--- config.mk ---
export PLATFORM = asap7
export DESIGN_NAME = pc_sequencer_flat
export DESIGN_NICKNAME = d
export VERILOG_FILES = /design/src/rtl/pc_sequencer_pkg.sv /design/src/rtl/pc_sequencer_if.sv /design/src/rtl/pc_sequencer_return_addr_stack.sv /design/src/rtl/pc_sequencer.sv /design/src/flat_wrapper.sv
export SDC_FILE = /design/constraint.sdc
export NUM_CORES = 1
export LEC_CHECK = 0
export ABC_AREA = 0
export BUFFER_PORTS_ARGS = -buffer_cell BUFx2_ASAP7_75t_R
export CORE_ASPECT_RATIO = 0.9
export CORE_MARGIN = 1
export CORE_UTILIZATION = 58
export CORNER = TC
export DETAILED_ROUTE_END_ITERATION = 8
export GPL_ROUTABILITY_DRIVEN = 0
export PLACE_DENSITY = 0.92
export SLEW_MARGIN = 0
export SYNTH_ARGS = -nofsm -noshare
export SYNTH_HDL_FRONTEND = slang
export SYNTH_SLANG_ARGS = --single-unit
--- constraint.sdc ---
# times in ps, capacitances in fF
create_clock -name clk -period 470 [get_ports clk]
set_input_delay 70.5 -clock clk [delete_from_list [all_inputs] [get_ports clk]]
set_output_delay 70.5 -clock clk [all_outputs]
set_load 5 [all_outputs]
--- src/rtl/pc_sequencer_pkg.sv ---
//------------------------------------------------------------------------------
// Module      : pc_sequencer_pkg
// Description : Shared types, defaults and helpers for the fetch-stage PC
//               sequencer (next-PC select encoding, alignment mask).
// Revision    : 1.0 - initial release
//------------------------------------------------------------------------------
`default_nettype none

package pc_sequencer_pkg;

   localparam int unsigned     DEF_XLEN         = 64;
   localparam int unsigned     DEF_INST_BYTES   = 4;
   localparam int unsigned     DEF_RAS_DEPTH    = 4;
   localparam logic [63:0]     DEF_RESET_VECTOR = 64'h0;

   // Source of the PC loaded on the next rising edge, lowest priority first
   typedef enum logic [2:0] {
      SEL_HOLD  = 3'd0,
      SEL_SEQ   = 3'd1,
      SEL_RAS   = 3'd2,
      SEL_REDIR = 3'd3,
      SEL_TRAP  = 3'd4
   } next_pc_sel_e;

   // Mask that clears the address bits below the instruction granule
   function automatic logic [63:0] align_mask(input int unsigned inst_bytes);
      align_mask = ~(64'(inst_bytes) - 64'd1);
   endfunction

endpackage

`default_nettype wire

--- src/rtl/pc_sequencer_if.sv ---
//------------------------------------------------------------------------------
// Module      : pc_sequencer_if
// Description : Fetch-side bundle between the pipeline (master: EX, trap logic,
//               hazard unit, IMEM) and the PC sequencer (slave).
// Revision    : 1.0 - initial release
//------------------------------------------------------------------------------
`default_nettype none

interface pc_sequencer_if
   import pc_sequencer_pkg::*;
#(
   parameter int unsigned XLEN = DEF_XLEN
);
   logic            stall;
   logic            fetch_ready;
   logic            redirect_valid;
   logic [XLEN-1:0] redirect_target;
   logic            trap_valid;
   logic [XLEN-1:0] trap_vector;
   logic            ras_push;
   logic [XLEN-1:0] ras_push_addr;
   logic            ras_pop;
   logic [XLEN-1:0] pc_out;
   logic            pc_valid;
   logic [XLEN-1:0] pc_plus;
   logic            flush;
   logic            misaligned;
   logic            ras_empty;

   modport master (
      output stall, fetch_ready, redirect_valid, redirect_target,
             trap_valid, trap_vector, ras_push, ras_push_addr, ras_pop,
      input  pc_out, pc_valid, pc_plus, flush, misaligned, ras_empty
   );

   modport slave (
      input  stall, fetch_ready, redirect_valid, redirect_target,
             trap_valid, trap_vector, ras_push, ras_push_addr, ras_pop,
      output pc_out, pc_valid, pc_plus, flush, misaligned, ras_empty
   );

endinterface

`default_nettype wire

--- src/rtl/pc_sequencer_return_addr_stack.sv ---
//------------------------------------------------------------------------------
// Module      : return_addr_stack
// Description : Circular return-address stack with saturating occupancy.
//               A push when full overwrites the oldest entry; push+pop in the
//               same cycle replaces the top in place; clear wins over push.
// Revision    : 1.0 - initial release
//------------------------------------------------------------------------------
`default_nettype none

module return_addr_stack
   import pc_sequencer_pkg::*;
#(
   parameter int unsigned XLEN      = DEF_XLEN,
   parameter int unsigned RAS_DEPTH = DEF_RAS_DEPTH
) (
   input  wire logic            clk,
   input  wire logic            reset,
   input  wire logic            push,
   input  wire logic [XLEN-1:0] push_addr,
   input  wire logic            pop,
   input  wire logic            clear,
   output logic      [XLEN-1:0] top,
   output logic                 empty
);

   localparam int unsigned PTR_W = $clog2(RAS_DEPTH);
   localparam int unsigned CNT_W = PTR_W + 1;

   logic [XLEN-1:0]  r_entries [RAS_DEPTH];
   logic [PTR_W-1:0] r_wr_ptr;     // next free slot; top lives one below
   logic [CNT_W-1:0] r_count;
   logic [PTR_W-1:0] w_top_ptr;
   logic             w_full;
   logic             w_pop;
   logic             w_push;

   // Occupancy flags and top-of-stack read
   always_comb begin
      w_top_ptr = r_wr_ptr - PTR_W'(1);
      empty     = (r_count == '0);
      w_full    = (r_count == CNT_W'(RAS_DEPTH));
      w_pop     = pop & ~empty;
      w_push    = push & ~clear;
      top       = r_entries[w_top_ptr];
   end

   // Entry storage: a combined push+pop rewrites the current top in place
   always_ff @(posedge clk) begin
      if (w_push) begin
         if (w_pop) begin
            r_entries[w_top_ptr] <= push_addr;
         end else begin
            r_entries[r_wr_ptr] <= push_addr;
         end
      end
   end

   // Write pointer and saturating count
   always_ff @(posedge clk or negedge reset) begin
      if (!reset) begin
         r_wr_ptr <= '0;
         r_count  <= '0;
      end else if (clear) begin
         r_wr_ptr <= '0;
         r_count  <= '0;
      end else if (w_push && w_pop) begin
         r_wr_ptr <= r_wr_ptr;
         r_count  <= r_count;
      end else if (w_push) begin
         r_wr_ptr <= r_wr_ptr + PTR_W'(1);
         if (!w_full) begin
            r_count <= r_count + CNT_W'(1);
         end
      end else if (w_pop) begin
         r_wr_ptr <= w_top_ptr;
         r_count  <= r_count - CNT_W'(1);
      end
   end

endmodule

`default_nettype wire

--- src/rtl/pc_sequencer.sv ---
//------------------------------------------------------------------------------
// Module      : pc_sequencer
// Description : Fetch-stage program counter. Picks the next PC from trap,
//               redirect, RAS prediction or sequential increment, aligns loaded
//               targets and flags misalignment and pipeline flushes.
// Revision    : 1.0 - initial release
//------------------------------------------------------------------------------
`default_nettype none

module pc_sequencer
   import pc_sequencer_pkg::*;
#(
   parameter int unsigned     XLEN         = DEF_XLEN,
   parameter logic [XLEN-1:0] RESET_VECTOR = DEF_RESET_VECTOR[XLEN-1:0],
   parameter int unsigned     INST_BYTES   = DEF_INST_BYTES,
   parameter int unsigned     RAS_DEPTH    = DEF_RAS_DEPTH
) (
   input  wire logic     clk,
   input  wire logic     reset,
   pc_sequencer_if.slave bus
);

   localparam logic [63:0]     ALIGN_MASK_FULL = align_mask(INST_BYTES);
   localparam logic [XLEN-1:0] ALIGN_MASK      = ALIGN_MASK_FULL[XLEN-1:0];

   logic [XLEN-1:0] r_pc;
   logic            r_pc_valid;
   logic            r_flush;
   logic            r_misaligned;

   next_pc_sel_e    w_sel;
   logic            w_accept;
   logic [XLEN-1:0] w_target;
   logic            w_target_misaligned;
   logic [XLEN-1:0] w_next_pc;
   logic [XLEN-1:0] w_ras_top;
   logic            w_ras_empty;
   logic            w_ras_pop;

   // Next-PC source selection in strict priority order
   always_comb begin
      w_accept = r_pc_valid & bus.fetch_ready & ~bus.stall;
      w_sel    = SEL_HOLD;
      if (bus.trap_valid) begin
         w_sel = SEL_TRAP;
      end else if (bus.redirect_valid) begin
         w_sel = SEL_REDIR;
      end else if (w_accept && bus.ras_pop && !w_ras_empty) begin
         w_sel = SEL_RAS;
      end else if (w_accept) begin
         w_sel = SEL_SEQ;
      end
      // RAS only pops when its prediction is actually taken
      w_ras_pop = (w_sel == SEL_RAS);
   end

   // Next-PC value; loaded targets are forced onto the instruction granule
   always_comb begin
      w_target            = '0;
      w_target_misaligned = 1'b0;
      w_next_pc           = r_pc;
      case (w_sel)
         SEL_TRAP:  w_target = bus.trap_vector;
         SEL_REDIR: w_target = bus.redirect_target;
         SEL_RAS:   w_target = w_ras_top;
         default:   w_target = '0;
      endcase
      case (w_sel)
         SEL_SEQ:  w_next_pc = r_pc + XLEN'(INST_BYTES);
         SEL_HOLD: w_next_pc = r_pc;
         default: begin
            w_next_pc           = w_target & ALIGN_MASK;
            w_target_misaligned = |(w_target & ~ALIGN_MASK);
         end
      endcase
   end

   // PC register and one-cycle status pulses
   always_ff @(posedge clk or negedge reset) begin
      if (!reset) begin
         r_pc         <= RESET_VECTOR;
         r_pc_valid   <= 1'b0;
         r_flush      <= 1'b0;
         r_misaligned <= 1'b0;
      end else begin
         r_pc         <= w_next_pc;
         r_pc_valid   <= 1'b1;
         r_flush      <= (w_sel == SEL_TRAP) || (w_sel == SEL_REDIR);
         r_misaligned <= w_target_misaligned;
      end
   end

   return_addr_stack #(
      .XLEN      (XLEN),
      .RAS_DEPTH (RAS_DEPTH)
   ) u_ras (
      .clk       (clk),
      .reset     (reset),
      .push      (bus.ras_push),
      .push_addr (bus.ras_push_addr),
      .pop       (w_ras_pop),
      .clear     (bus.trap_valid),
      .top       (w_ras_top),
      .empty     (w_ras_empty)
   );

   // Output drive
   always_comb begin
      bus.pc_out     = r_pc;
      bus.pc_valid   = r_pc_valid;
      bus.pc_plus    = r_pc + XLEN'(INST_BYTES);
      bus.flush      = r_flush;
      bus.misaligned = r_misaligned;
      bus.ras_empty  = w_ras_empty;
   end

endmodule

`default_nettype wire

--- src/flat_wrapper.sv ---
// flat-port wrapper written by rule: the top's interface ports become plain ports
module pc_sequencer_flat import pc_sequencer_pkg::*;
#(
   parameter int unsigned     XLEN         = DEF_XLEN,
   parameter logic [XLEN-1:0] RESET_VECTOR = DEF_RESET_VECTOR[XLEN-1:0],
   parameter int unsigned     INST_BYTES   = DEF_INST_BYTES,
   parameter int unsigned     RAS_DEPTH    = DEF_RAS_DEPTH
)
  (clk, reset, bus_stall, bus_fetch_ready, bus_redirect_valid, bus_redirect_target, bus_trap_valid, bus_trap_vector, bus_ras_push, bus_ras_push_addr, bus_ras_pop, bus_pc_out, bus_pc_valid, bus_pc_plus, bus_flush, bus_misaligned, bus_ras_empty);
  pc_sequencer_if #(.XLEN(XLEN)) bus_i ();
  input  wire logic clk;
  input  wire logic reset;
  input wire logic [$bits(bus_i.stall)-1:0] bus_stall;
  input wire logic [$bits(bus_i.fetch_ready)-1:0] bus_fetch_ready;
  input wire logic [$bits(bus_i.redirect_valid)-1:0] bus_redirect_valid;
  input wire logic [$bits(bus_i.redirect_target)-1:0] bus_redirect_target;
  input wire logic [$bits(bus_i.trap_valid)-1:0] bus_trap_valid;
  input wire logic [$bits(bus_i.trap_vector)-1:0] bus_trap_vector;
  input wire logic [$bits(bus_i.ras_push)-1:0] bus_ras_push;
  input wire logic [$bits(bus_i.ras_push_addr)-1:0] bus_ras_push_addr;
  input wire logic [$bits(bus_i.ras_pop)-1:0] bus_ras_pop;
  output wire logic [$bits(bus_i.pc_out)-1:0] bus_pc_out;
  output wire logic [$bits(bus_i.pc_valid)-1:0] bus_pc_valid;
  output wire logic [$bits(bus_i.pc_plus)-1:0] bus_pc_plus;
  output wire logic [$bits(bus_i.flush)-1:0] bus_flush;
  output wire logic [$bits(bus_i.misaligned)-1:0] bus_misaligned;
  output wire logic [$bits(bus_i.ras_empty)-1:0] bus_ras_empty;
  assign bus_i.stall = bus_stall;
  assign bus_i.fetch_ready = bus_fetch_ready;
  assign bus_i.redirect_valid = bus_redirect_valid;
  assign bus_i.redirect_target = bus_redirect_target;
  assign bus_i.trap_valid = bus_trap_valid;
  assign bus_i.trap_vector = bus_trap_vector;
  assign bus_i.ras_push = bus_ras_push;
  assign bus_i.ras_push_addr = bus_ras_push_addr;
  assign bus_i.ras_pop = bus_ras_pop;
  assign bus_pc_out = bus_i.pc_out;
  assign bus_pc_valid = bus_i.pc_valid;
  assign bus_pc_plus = bus_i.pc_plus;
  assign bus_flush = bus_i.flush;
  assign bus_misaligned = bus_i.misaligned;
  assign bus_ras_empty = bus_i.ras_empty;
  pc_sequencer #(.XLEN(XLEN), .RESET_VECTOR(RESET_VECTOR), .INST_BYTES(INST_BYTES), .RAS_DEPTH(RAS_DEPTH)) u_core (.clk(clk), .reset(reset), .bus(bus_i));
endmodule
* Yosys cells after proc, flatten, opt, wreduce, memory -nomap -nowiden
Memories as Yosys holds them, arrays and structs flattened.
Index checks and enable logic that the tools add are counted.
** Cells by class
- Add/subtract/negate cells :: 5
- Eq/ne operators :: 7
- Muxes and demuxes :: 25
- Bitwise gates (word level) :: 7
- Reduce and logical (&&, ||, !) cells :: 13
** Operators with widths (number)
- 64-bit case mux with 3 select lines :: 1
- 64-bit case mux with 2 select lines :: 1
- 64-bit by 3-bit adder with 64-bit output, second input constant :: 1
- 64-bit 2-to-1 mux :: 1
- 64-bit OR reduction :: 1
- 3-bit 2-to-1 mux :: 8
- 2-bit 2-to-1 mux :: 5
- 1-bit 2-to-1 mux :: 9
- 3-bit by 2-bit equality test with 1-bit output, second input constant :: 2
- 3-bit equality test, second input constant :: 2
- 3-bit logical NOT :: 2
- 1-bit AND :: 4
- 2-bit OR reduction :: 2
- 3-bit by 1-bit adder with 3-bit output, second input constant :: 1
- 3-bit by 1-bit equality test with 1-bit output, second input constant :: 1
- 1-bit logical AND :: 3
- 3-bit inequality test, second input constant :: 1
- 1-bit inverter :: 3
- 3-bit AND reduction :: 1
- 3-bit nonzero test :: 1
- 3-bit by 1-bit subtractor with 3-bit output, second input constant :: 1
- 2-bit by 1-bit adder with 2-bit output, second input constant :: 1
- 2-bit inequality test, second input constant :: 1
- 2-bit AND reduction :: 1
- 3 further kinds :: 3
** Word-level totals
- Register bits after elaboration :: 72
- Bits in writable memories :: 256
- Bits of input ports :: 200
- Output and inout port bits :: 132
- Word-level logic and storage cells :: 64
- Memories kept :: 1
** Memories
- u_core.u_ras.r_entries :: words 4, bits a word 64, read ports 1, clocked after memory_dff 0, wr ports 1, line pc_sequencer_return_addr_stack.sv:29 : logic [XLEN-1:0] r_entries [RAS_DEPTH];

* Logic depth before layout (Yosys ltp)
Gate-level depths: netlist of the first run.
- Depth after elaboration :: 14
- Depth in mapped cells :: 10
- Mapped depth without buffers :: 7

* Cells and area by module
Synthesis of the first run repeated with hierarchy kept, for this count alone.
** Unflattened totals
- Cell total of the unflattened synthesis :: 2572
- Area total of the unflattened synthesis :: 337.206 µm²
** By module, submodules not included
- return_addr_stack :: instances 1, cells an instance 1900, area an instance 252.117 µm², sequential area each 76.545 µm²
- pc_sequencer :: instances 1, cells an instance 672, area an instance 85.089 µm², sequential area each 24.640 µm²

* Worst setup path before layout of the first run
Ideal clock, no wire load.
- Kind :: register to output
- Start point :: reg u_core.r_pc[2], in the netlist u_core.bus.pc_out[2]
- End point :: out bus_pc_plus[58]
- Data arrival time :: 386.9 ps
- Data required time :: 399.5 ps
- Path slack :: 12.6 ps
- Cell stages (with the launch flop) :: 7
- Buffers on the path :: 1
- Cell sequence :: DFFASRHQNx1 -> OR4x2 -> OR4x2 -> OR4x2 -> BUFx6f -> OR4x1 -> XNOR2x2
** On the way
- Cells in the longest elaborated chain, start to end :: 1
** Ends and longest elaborated chain
- from (decl) :: line pc_sequencer.sv:26 : logic [XLEN-1:0] r_pc;
- from (signal assigned) :: line pc_sequencer.sv:86 : r_pc <= w_next_pc;
- 64-bit by 3-bit adder with 64-bit output :: line pc_sequencer.sv:111 : bus.pc_plus = r_pc + XLEN'(INST_BYTES);
- to (decl) :: line flat_wrapper.sv:24 : output wire logic [$bits(bus_i.pc_plus)-1:0] bus_pc_plus;
Every way passes these cells.

* Worst setup path in the final report of the first run
- Start point :: reg u_core.r_pc[4], in the netlist u_core.bus.pc_out[4]
- End point :: out bus_pc_plus[59]
Same word-level chain as after synthesis.

==> results of run 1 <==
## worst register-to-register path: cells and delay by family, from the launching register on
family	cells	stage delay (ps)
compound gates	2	39
buf+inv	2	37
flops	1	67
simple gates	4	238
## flip-flops by register name (all words and copies together) (netlist names)
signal	cells
u_core.bus.flush	1
u_core.bus.misaligned	1
u_core.bus.pc_out	62
u_core.bus.pc_valid	1
u_core.u_ras.r_count	3
u_core.u_ras.r_entries	256
u_core.u_ras.r_wr_ptr	2
## metrics by stage
stage | setup slack (ps) | area [sq um]
finish | -44.0 | 297
global route | -44.6 | 297
detailed placement | 24.8 | 278
global placement | 29.3 | 278
floorplan | 12.6 | 255
CTS | -33.1 | 294
## synthesized netlist by cell type, types with 2 or more instances
cell type,n,area (sq um)
AOI211x1,2,0.350
AND4x1,3,0.306
AOI22x1,16,2.33
NOR2x1,277,24.2
AND3x1,16,1.40
OR4x2,3,0.350
BUFx2,146,10.6
AO32x1,5,0.583
AND2x2,26,2.27
OR3x1,40,3.50
DFFHQNx1,256,74.6
OR4x1,40,4.08
DFFASRHQNx1,70,26.5
NAND2x1,93,8.14
AO222x2,2,0.350
OAI21x1,59,6.88
OA31x2,2,0.437
AO21x1,359,31.4
OR5x1,10,1.17
AOI21x1,33,3.85
XNOR2x2,27,4.33
OA22x2,7,1.02
AO221x1,68,9.91
OR2x2,68,5.95
OA211x2,82,9.56
NOR3x1,5,0.802
XOR2x2,2,0.321
OA33x2,12,1.75
INVx1,157,6.87
OA21x2,69,7.04
## power by group
| group | switching, mW | internal [mW] |
|---|---|---|
| clock network | 0.288 | 0.343 |
| logic | 0.429 | 0.459 |
| registers | 0.177 | 1.14 |
| total | 0.894 | 1.94 |
## worst max path at each step
stage	to	cells past startpoint
2_1_floorplan	bus_pc_plus[58]	6
3_3_place_gp	bus_pc_plus[58]	6
3_5_place_dp	bus_pc_plus[58]	6
4_1_cts	bus_pc_plus[59]	6
5_1_grt	bus_pc_plus[59]	6
6_report	bus_pc_plus[59]	6
## logic make-up after synthesis
logic type	after synthesis	share of synthesized area, %
xor gates and xnor gates	29	1.85
AOI/OAI and AO/OA	719	30.1
and+or+nand+nor	582	20.8
buffers and inverters	306	7.08
DFF	326	40.1
other	2	0.0347
## routing by layer
layer | global-route usage, % | up-vias | share of wire, %
M5 | 4.78 | 8 | 5.6
M6 | 0 | 0 | 0.10
M1 | - | 7525 | -
M7 | 0 | - | 0
M4 | 6.71 | 369 | 19
M3 | 28.3 | 2352 | 45
M2 | 34.2 | 10800 | 30
## final cells by class
type	count	area, sq um
clock buffer	26	7.48
clock inverter	5	0.671
fill	1774	129
inverter	157	6.93
multi-input combinational	1332	135
sequential	326	101
tap	144	4.20
tie	75	3.28
timing repair buffer	454	39.1
## repair_timing
action	CTS	global route
pin swaps	37	28
setup endpoints to repair	40	40
setup buffers	57	22
cloned	2	0
gates resized for setup	80	55
==> results by group, run 1 <==
Status
  • Result of the run: complete, but fails checks
  • Violated checks: negative setup slack

Detailed routing
  • WL per Instance: roughly 2.8 microns
  • Number of DRC violations after detailed routing: 0
  • DR WL M4: about 1300 microns
  • Detail Route Antenna Nets: 0
  • DR vias/cell: between 8 and 9
  • Pre-antenna DRT Iters: 7
  • Count of routing violations after the opening detailed-route iteration: between 600 and 700
  • Via Count: between 20000 and 25000
  • Final wirelength: around 7000 microns
  • Wire length on M2: 2090 microns
  • M3 wire length: about 3100 microns

CTS
  • CTS tree: built
  • TritonCTS sink count: between 300 and 400
  • Clock latency on the worst-skew pair: roughly 92 ps
  • Hold Buf Count CTS: 0
  • Post-CTS clock slew at the launch and capture registers of the worst setup and hold paths: a little under 20 ps
  • Max Buffers Root-to-Sink: 3
  • Cell at the root of the clock tree: BUFx8
  • Max H-tree Level: 1
  • TritonCTS Buffers: 18

STA
  • Worst Hold Margin: between 4 and 5 ps
  • Worst max-slew margin expressed relative to the limit: around a third
  • Setup repair after global routing missed its margin: yes
  • Fraction of the cycle the final worst path needs: 109%
  • Final Max Slew Viols: 0
  • Min cycle time layout: 514 ps
  • Skew final: 12.4 ps
  • Slew at the pin with the worst max-slew slack: 218 ps
  • FMAX: 1950 MHz
  • Worst Setup Slack, final: -44.0 ps
  • Accumulated negative setup slack: -1126 ps
  • Number of setup violations in the final report: 47
  • Endpoints failing hold: 0

Worst setup path
  • CP Data Required Time: 400 ps
  • End of the worst register-to-register path: u_core.bus.pc_out[59]
  • Buffers and inverters on the worst path: 1
  • CP cell instances: OR4x2 -> OR4x2 -> OR4x2 -> OR5x1 -> AOI21x1 -> BUFx3
  • Worst-path maximum fanout: 6
  • Setup slack of the most critical reg-to-reg path: ~65 ps
  • Highest cell delay on the worst timing path: ~67 ps
  • Data arrival, critical path: roughly 440 ps
  • Delay-heaviest family, CP: simple AND/OR/NAND/NOR gates
  • Crit path kind: flop to output pin
  • Most repeated library cell on the critical path: OR4x2
  • Cell count of the worst reg-to-reg path: 8
  • Endpoint type of the worst setup path: output pin
  • Slowest stage cell on the critical path: DFFASRHQNx1
  • Category of the worst setup path launch point: flop
  • Critical register-to-register path startpoint: u_core.bus.pc_out[4]
  • Origin of the worst setup path: u_core.bus.pc_out[4]

Die
  • Die extent in y: between 20 and 25 microns
  • I/O pins: 332
  • Total Die Area: approximately 520 sq um
  • DIE WIDTH: roughly 24 microns
  • Initial Utilization: 59.1%
  • Row Count: 72
  • Area of the core region: between 400 and 500 sq um

Final layout
  • Commonest cells after routing, fill and taps aside: AO21x1, BUFx2, NOR2x1
  • Most common cell after layout, fill and taps aside: AO21x1
  • Area Overhead vs Synth: 18.0%
  • Antenna diode count: 0
  • Final Net Count: about 2600
  • Share of final-layout standard cells stronger than drive strength 1: around a third
  • Core occupancy in the finished layout: approximately 70%
  • Number of standard cells in the layout, taps in and fillers out: around 2500

Logic synthesis
  • Seq cells post-synth: 326
  • Sequential fraction of the synthesis area: between 40% and 50%
  • Synth warn: 1
  • Post-synthesis average cell area: 0.128 sq um
  • Fraction of registers with async set or reset after synthesis: between 20% and 30%
  • Number of distinct library cells after synthesis: 39
  • Gate count after technology mapping: slightly below 2000
  • Netlist area before placement: around 250 sq um
  • Dominant register cell in the synthesized netlist: DFFHQNx1

Placed design
  • Post-detailed-placement half-perimeter wirelength: roughly 4700 microns
  • Cell Count Post-Placement: around 2400
  • Count of buffers inserted at the top-level ports: about 330

Global route
  • First-pass GRT wire length: 10100 microns
  • Total congestion overflow: 0
  • Via count of the first global-routing pass: ~18000
  • Overall track demand over capacity in global routing: approximately 15%
  • Maximum number of pins on one net before global-route repair: about 160

Worst hold path
  • Endpoint of the worst hold path: u_core.u_ras.r_entries[2][31]
  • Classification of the worst-slack hold path: input port to flop
  • Hold Path Depth: 2
  • Origin of the worst min-delay path: bus_ras_push_addr[31]

Power and ir drop
  • Peak supply drop: 5500 uV
  • Leakage power figure: between 200 and 250 nW
  • Power density over the cells: 9530 nW/um^2
  • Post-layout power: between 2 and 3 mW

Job
  • Max Cap Violations: 0
Power figures use the tool's default switching activity.
==> run 2: changes to the inputs <==
--- a/config.mk
+++ b/config.mk
@@ -7,14 +7,17 @@
 export LEC_CHECK = 0
 export ABC_AREA = 0
 export BUFFER_PORTS_ARGS = -buffer_cell BUFx2_ASAP7_75t_R
+export CAP_MARGIN = 20
 export CORE_ASPECT_RATIO = 0.9
 export CORE_MARGIN = 1
-export CORE_UTILIZATION = 58
+export CORE_UTILIZATION = 60
 export CORNER = TC
 export DETAILED_ROUTE_END_ITERATION = 8
 export GPL_ROUTABILITY_DRIVEN = 0
-export PLACE_DENSITY = 0.92
+export PLACE_DENSITY = 0.93
 export SLEW_MARGIN = 0
 export SYNTH_ARGS = -nofsm -noshare
 export SYNTH_HDL_FRONTEND = slang
+export SYNTH_HIERARCHICAL = 1
+export SYNTH_MINIMUM_KEEP_SIZE = 0
 export SYNTH_SLANG_ARGS = --single-unit
==> results by group, run 2 <==
Status
  • Result of the run: complete, but fails checks
  • Violated checks: max-slew violations, negative setup slack

Global route
  • M4 Resource Use GR: under 10%
  • Layer with the highest usage after global routing: M2
  • GR M2 Demand/Resource: 37.5%
  • Maximum number of pins on one net before global-route repair: about 210
  • First-pass GRT wire length: 14100 microns
  • M3 usage: a little under a third
  • Via count of the first global-routing pass: roughly 25000
  • Total congestion overflow: 0
  • Overall track demand over capacity in global routing: about 16%

STA
  • Accumulated negative setup slack: -1342 ps
  • Min cycle time layout: approximately 520 ps
  • Worst Hold Margin: 8.19 ps
  • Worst Setup Slack, final: -47.9 ps
  • Number of setup violations in the final report: 47
  • Skew final: around 9.2 ps
  • Fraction of the cycle the final worst path needs: 110%
  • Slew at the pin with the worst max-slew slack: 429 ps
  • FMAX: 1930 MHz
  • Worst max-slew margin expressed relative to the limit: -34.1%
  • Setup repair after global routing missed its margin: yes
  • Endpoints failing hold: 0
  • Final Max Slew Viols: approximately 150

Final layout
  • Area Overhead vs Synth: 11.3%
  • Flip-flop count of the largest register, all copies and words added: about 260
  • Core occupancy in the finished layout: about two thirds
  • Antenna diode count: 0
  • Number of standard cells in the layout, taps in and fillers out: approximately 3000
  • Commonest cells after routing, fill and taps aside: BUFx2, INVx1, AO21x1
  • Most flops, register: u_core/u_ras/r_entries
  • Filler cell count: approximately 2200
  • Most common cell after layout, fill and taps aside: BUFx2
  • Share of final-layout standard cells stronger than drive strength 1: a little over a third
  • Final Net Count: a little over 3000

Worst setup path
  • Critical register-to-register path startpoint: u_core/u_ras/r_count[1]
  • Data arrival, critical path: between 400 and 500 ps
  • Most repeated library cell on the critical path: OR4x2
  • CP cell instances: OR5x1 -> OR4x2 -> OR4x2 -> OR4x1 -> INVx1 -> OA21x2 -> BUFx6f
  • Origin of the worst setup path: u_core/bus.pc_out[6]
  • CP Data Required Time: roughly 400 ps
  • Worst-path maximum fanout: 8
  • Endpoint type of the worst setup path: output pin
  • Crit path kind: flop to output pin
  • Slowest stage cell on the critical path: OR4x2
  • Category of the worst setup path launch point: flop
  • Highest cell delay on the worst timing path: about 64 ps

Power and ir drop
  • Power density over the cells: 7610 nW/um^2
  • Leakage power figure: 313 nW
  • Share of total power in sequential cells: 44.6%
  • Cell internal power dissipation: about 1.9 mW
  • Proportion of power drawn by combinational gates: a little over a third
  • Switching Share: 34.8%
  • Switching power: approximately 990 uW
  • Clock network fraction of total power: between 20% and 30%
  • Peak supply drop: 4270 uV

Logic synthesis
  • Dominant register cell in the synthesized netlist: DFFHQNx1
  • Netlist area before placement: ~340 sq um
  • Area share of the largest cell type after synthesis: 22.1%
  • Fraction of registers with async set or reset after synthesis: a little over a fifth
  • Post-synthesis average cell area: 0.131 sq um
  • Number of distinct library cells after synthesis: 39
  • Sequential fraction of the synthesis area: 30.0%
  • Leading cell types by count after synthesis: INVx1, BUFx2, AO21x1, DFFHQNx1, OA21x2
  • Cell with the most instances after synthesis: INVx1
  • Top cells by area, synth: DFFHQNx1, AO211x2, DFFASRHQNx1
  • Largest area contributor in the netlist: DFFHQNx1
  • Seq cells post-synth: between 300 and 400
  • Synth warn: 34
  • Gate count after technology mapping: between 2000 and 3000

Detailed routing
  • WL per Instance: about 3.2 microns
  • Detail Route Antenna Nets: 0
  • Pre-antenna DRT Iters: 5
  • Number of DRC violations after detailed routing: 0
  • Final wirelength: roughly 9600 microns
  • Via Count: 29600
  • DR vias/cell: approximately 9.7
  • Count of routing violations after the opening detailed-route iteration: 1150

Die
  • Area of the core region: 559 sq um
  • Initial Utilization: between 60% and 70%
  • I/O pins: roughly 330
  • Row Count: between 80 and 90
  • Total Die Area: 661 sq um
  • DIE WIDTH: between 20 and 30 microns
  • Die extent in y: 24.5 microns

CTS
  • Cell at the root of the clock tree: BUFx8
  • TritonCTS Buffers: 19
  • Clock latency on the worst-skew pair: roughly 91 ps
  • Hold Buf Count CTS: 0
  • CTS tree: built
  • Max Buffers Root-to-Sink: 3
  • Post-CTS clock slew at the launch and capture registers of the worst setup and hold paths: 23 ps
  • Max H-tree Level: 1
  • TritonCTS sink count: approximately 330

Placed design
  • Cell Count Post-Placement: 2926
  • Worst slack at placement: roughly 1.5 ps
  • Post-detailed-placement half-perimeter wirelength: slightly above 6000 microns
  • Count of buffers inserted at the top-level ports: between 300 and 400

Job
  • Max Cap Violations: 0

Worst hold path
  • Origin of the worst min-delay path: bus_ras_push_addr[33]
  • Classification of the worst-slack hold path: input port to flop
## run 2: changes by cell type after synthesis, moves of 71 or more
cell     delta
BUFx2     +125
INVx1     +119
AO21x1     -96
NOR2x1    -134
OA21x2    +130
AO221x1    +71
AO211x2   +129
AND5x1    +130
## run 2: layer usage
layer / up-vias / routed length [microns]
M1: 10100 / -
M7: - / 2
M3: 3755 / 4430
M2: 15200 / 2710
M5: 18 / 410
M4: 488 / 2050
M6: 2 / 24
## run 2: per-stage QoR
| step | power (mW) | cell area (sq um) |
|---|---|---|
| after floorplan | 2.03 | 340 |
| after global placement | 2.21 | 356 |
| after detailed placement | 2.24 | 356 |
| after CTS | 2.82 | 372 |
| after global routing | 2.91 | 375 |
| final | 2.86 | 375 |
## run 2: final timing paths
kind / endpoint / slack (ps) / depth (start not counted)
worst max register to register: u_core/u_ras/r_entries[2][39] / -3 / 6
worst min-delay path: u_core/u_ras/r_entries[3][33] / 8 / 2
min in group asynchronous: u_core/bus.pc_out[16] / 14 / 1
worst max-delay path: bus_pc_plus[45] / -48 / 7
worst min register to register: u_core/u_ras/r_entries[0][13] / 52 / 1
max in group asynchronous: u_core/bus.pc_out[45] / 344 / 2
## run 2: worst max-delay path: cells and delay by family (launching register included)
family                 cells  cell delay (ps)
buffers and inverters      2               38
AO/OA/AOI/OAI              1               26
flip-flops                 1               61
AND/OR/NAND/NOR            4              231
## run 2: layout make-up
type | instances | area, sq um | share of cell area (%)
repair buffers | 500 | 44.6 | 11.9
clock buffers | 22 | 6.05 | 1.61
tie cells | 75 | 3.28 | 0.874
clock inverters | 10 | 1.11 | 0.295
inverters | 277 | 12.3 | 3.27
multi-input cells | 1668 | 202 | 53.8
flip-flops and latches | 326 | 101 | 27.0
well taps | 166 | 4.84 | 1.29
## run 2: cell families after synthesis
| group | synth area share [%] |
|---|---|
| AO/OA/AOI/OAI | 41.6 |
| AND/OR/NAND/NOR | 16.9 |
| buffers and inverters | 10.3 |
| flip-flops | 30.0 |
| XOR/XNOR | 1.09 |
| other | 0.0389 |
## run 2: timing repair
| item | 4_1_cts | 5_1_grt |
|---|---|---|
| setup buffers | 56 | 34 |
| resized for setup | 118 | 37 |
| pin swaps | 52 | 47 |
| setup endpoints to repair | 43 | 145 |
## run 2: power by group through the flow
| stage | sequential, mW | combinational, mW | clock, mW |
|---|---|---|---|
| global route | 1.28 | 1.02 | 0.605 |
| detailed placement | 1.30 | 0.934 | 0 |
| global placement | 1.30 | 0.916 | 0 |
| floorplan | 1.29 | 0.747 | 0 |
| finish | 1.27 | 0.991 | 0.591 |
| CTS | 1.27 | 0.967 | 0.582 |
==> run 3: changes to the inputs <==
==> constraint.sdc (replaced) <==
# times in ps, capacitances in fF
create_clock -name clk -period 600 [get_ports clk]
set_input_delay 90 -clock clk [delete_from_list [all_inputs] [get_ports clk]]
set_output_delay 90 -clock clk [all_outputs]
set_load 5 [all_outputs]
==> results by group, run 3 (same netlist as run 2, synthesis figures left out) <==
Worst setup path
  • Crit path kind: flop to output pin
  • Endpoint type of the worst setup path: output pin
  • CP Data Required Time: 510 ps
  • Worst-path maximum fanout: 9
  • Data arrival, critical path: ~500 ps
  • Category of the worst setup path launch point: flop

STA
  • Setup repair after global routing missed its margin: no
  • FMAX: about 1700 MHz
  • Number of setup violations in the final report: 0
  • Endpoints failing hold: 0
  • Min cycle time layout: about 600 ps
  • Accumulated negative setup slack: 0 ps
  • Fraction of the cycle the final worst path needs: a little over nine tenths
  • Skew final: just under 10 ps
  • Slew at the pin with the worst max-slew slack: 443 ps
  • Worst max-slew margin expressed relative to the limit: -38.5%
  • Worst Setup Slack, final: between 8 and 9 ps
  • Final Max Slew Viols: 107

Power and ir drop
  • Power density over the cells: 6190 nW/um^2
  • Peak supply drop: between 3000 and 4000 uV
  • Leakage power figure: between 200 and 300 nW

CTS
  • Max H-tree Level: 1
  • CTS tree: built
  • TritonCTS sink count: around 330
  • Max Buffers Root-to-Sink: 3
  • TritonCTS Buffers: 19
  • Post-CTS clock slew at the launch and capture registers of the worst setup and hold paths: around 21 ps
  • Clock latency on the worst-skew pair: 92 ps
  • Cell at the root of the clock tree: BUFx8

Global route
  • Via count of the first global-routing pass: around 25000
  • Overall track demand over capacity in global routing: 15.9%
  • First-pass GRT wire length: roughly 14000 microns
  • Maximum number of pins on one net before global-route repair: 186
  • Total congestion overflow: 0

Final layout
  • Share of final-layout standard cells stronger than drive strength 1: 31.7%
  • Most common cell after layout, fill and taps aside: BUFx2
  • Number of standard cells in the layout, taps in and fillers out: approximately 2900
  • Flip-flop count of the largest register, all copies and words added: 256
  • Commonest cells after routing, fill and taps aside: BUFx2, INVx1, AO21x1
  • Final Net Count: 2944
  • Most flops, register: u_core/u_ras/r_entries
  • Final instance area: ~360 sq um
  • Area Overhead vs Synth: 6.76%
  • Antenna diode count: 0

Job
  • Max Cap Violations: 0

Detailed routing
  • WL per Instance: roughly 3.1 microns
  • Number of DRC violations after detailed routing: 0
  • Final wirelength: around 9200 microns
  • Via Count: 28400
  • Count of routing violations after the opening detailed-route iteration: ~1100
  • Detail Route Antenna Nets: 0
  • Pre-antenna DRT Iters: 5
  • DR vias/cell: 9.70

Die
  • I/O pins: 332
  • Initial Utilization: between 60% and 70%
  • Row Count: 83
  • Area of the core region: between 500 and 600 sq um
  • Total Die Area: around 660 sq um
  • Die extent in y: 24.5 microns
  • DIE WIDTH: around 27 microns

Placed design
  • Worst slack at placement: just over 80 ps
  • Total placed instance area: about 350 sq um
  • Count of buffers inserted at the top-level ports: around 330
  • Cell Count Post-Placement: roughly 2900
  • Post-detailed-placement half-perimeter wirelength: roughly 6000 microns

Status
  • Violated checks: max-slew violations
  • Result of the run: complete, but fails checks

Worst hold path
  • Classification of the worst-slack hold path: input port to flop
-- run 3: cell types whose count changed in the layout (fill, tap and decap cells not counted), sizes merged --
cell | previous run | this run
INV | 286 | 281
BUF | 522 | 405
-- run 3: worst max-delay path: stages, from the launching register on --
cell and delay, ps:
DFFASRHQNx1 84, OR5x2 66, OR4x1 68, OR4x1 73
OR3x1 45, NAND2x1 16, AND2x2 25, BUFx2 27
-- run 3: cell type report --
cell class                 count  area (sq um)
clock buffer                  28          7.06
tap                          166          4.84
multi-input combinational   1668           201
inverter                     277          12.2
tie                           75          3.28
sequential                   326           101
clock inverter                 5         0.816
fill                        2386           199
timing repair buffer         377          29.5
-- run 3: final timing paths --
check                                              start                            end  slack (ps)  cells past startpoint
min reg2reg                u_core/u_ras/r_entries[0][19]  u_core/u_ras/r_entries[0][19]          52                      1
max reg2reg                      u_core/u_ras/r_count[2]   u_core/u_ras/r_entries[2][7]          41                     10
min in group asynchronous                          reset          u_core/bus.pc_out[16]          50                      1
max in group asynchronous                          reset       u_core/u_ras/r_wr_ptr[1]         426                      2
min                                bus_ras_push_addr[39]  u_core/u_ras/r_entries[3][39]          25                      2
max                                u_core/bus.pc_out[18]                bus_pc_plus[48]           8                      7
-- run 3: power by group --
group / internal, mW / leakage, nW / switching [mW] / total, mW
sequential: 0.882 / 70.2 / 0.127 / 1.01
clock: 0.251 / 11.7 / 0.244 / 0.495
combinational: 0.328 / 200 / 0.397 / 0.726
total: 1.46 / 281 / 0.768 / 2.23
-- run 3: repair_timing --
| item | 4_1_cts | 5_1_grt |
|---|---|---|
| gates resized for setup | 1 | 2 |
| pin swaps | 1 | 0 |
| setup buffers | 2 | 2 |
| setup endpoints to repair | 4 | 8 |
| hold buffers | 0 | 0 |
-- run 3: through the flow --
step / util, % / power [mW] / hold slack, ps
5_1_grt: 64.4 / 2.28 / 21.6
3_5_place_dp: 62.8 / 1.74 / 52.3
3_3_place_gp: 62.8 / 1.72 / 51.8
6_report: 64.4 / 2.23 / 25.1
2_1_floorplan: - / 1.59 / 50.9
4_1_cts: 64.3 / 2.21 / 22.7
-- run 3: per-layer routing --
metal / track usage, % / wire length, microns
M2: 36.0 / 2660
M3: 31.1 / 4230
M4: 6.88 / 1910
M5: 3.61 / 369
M6: 0.0466 / 20
M7: 0.0685 / 4
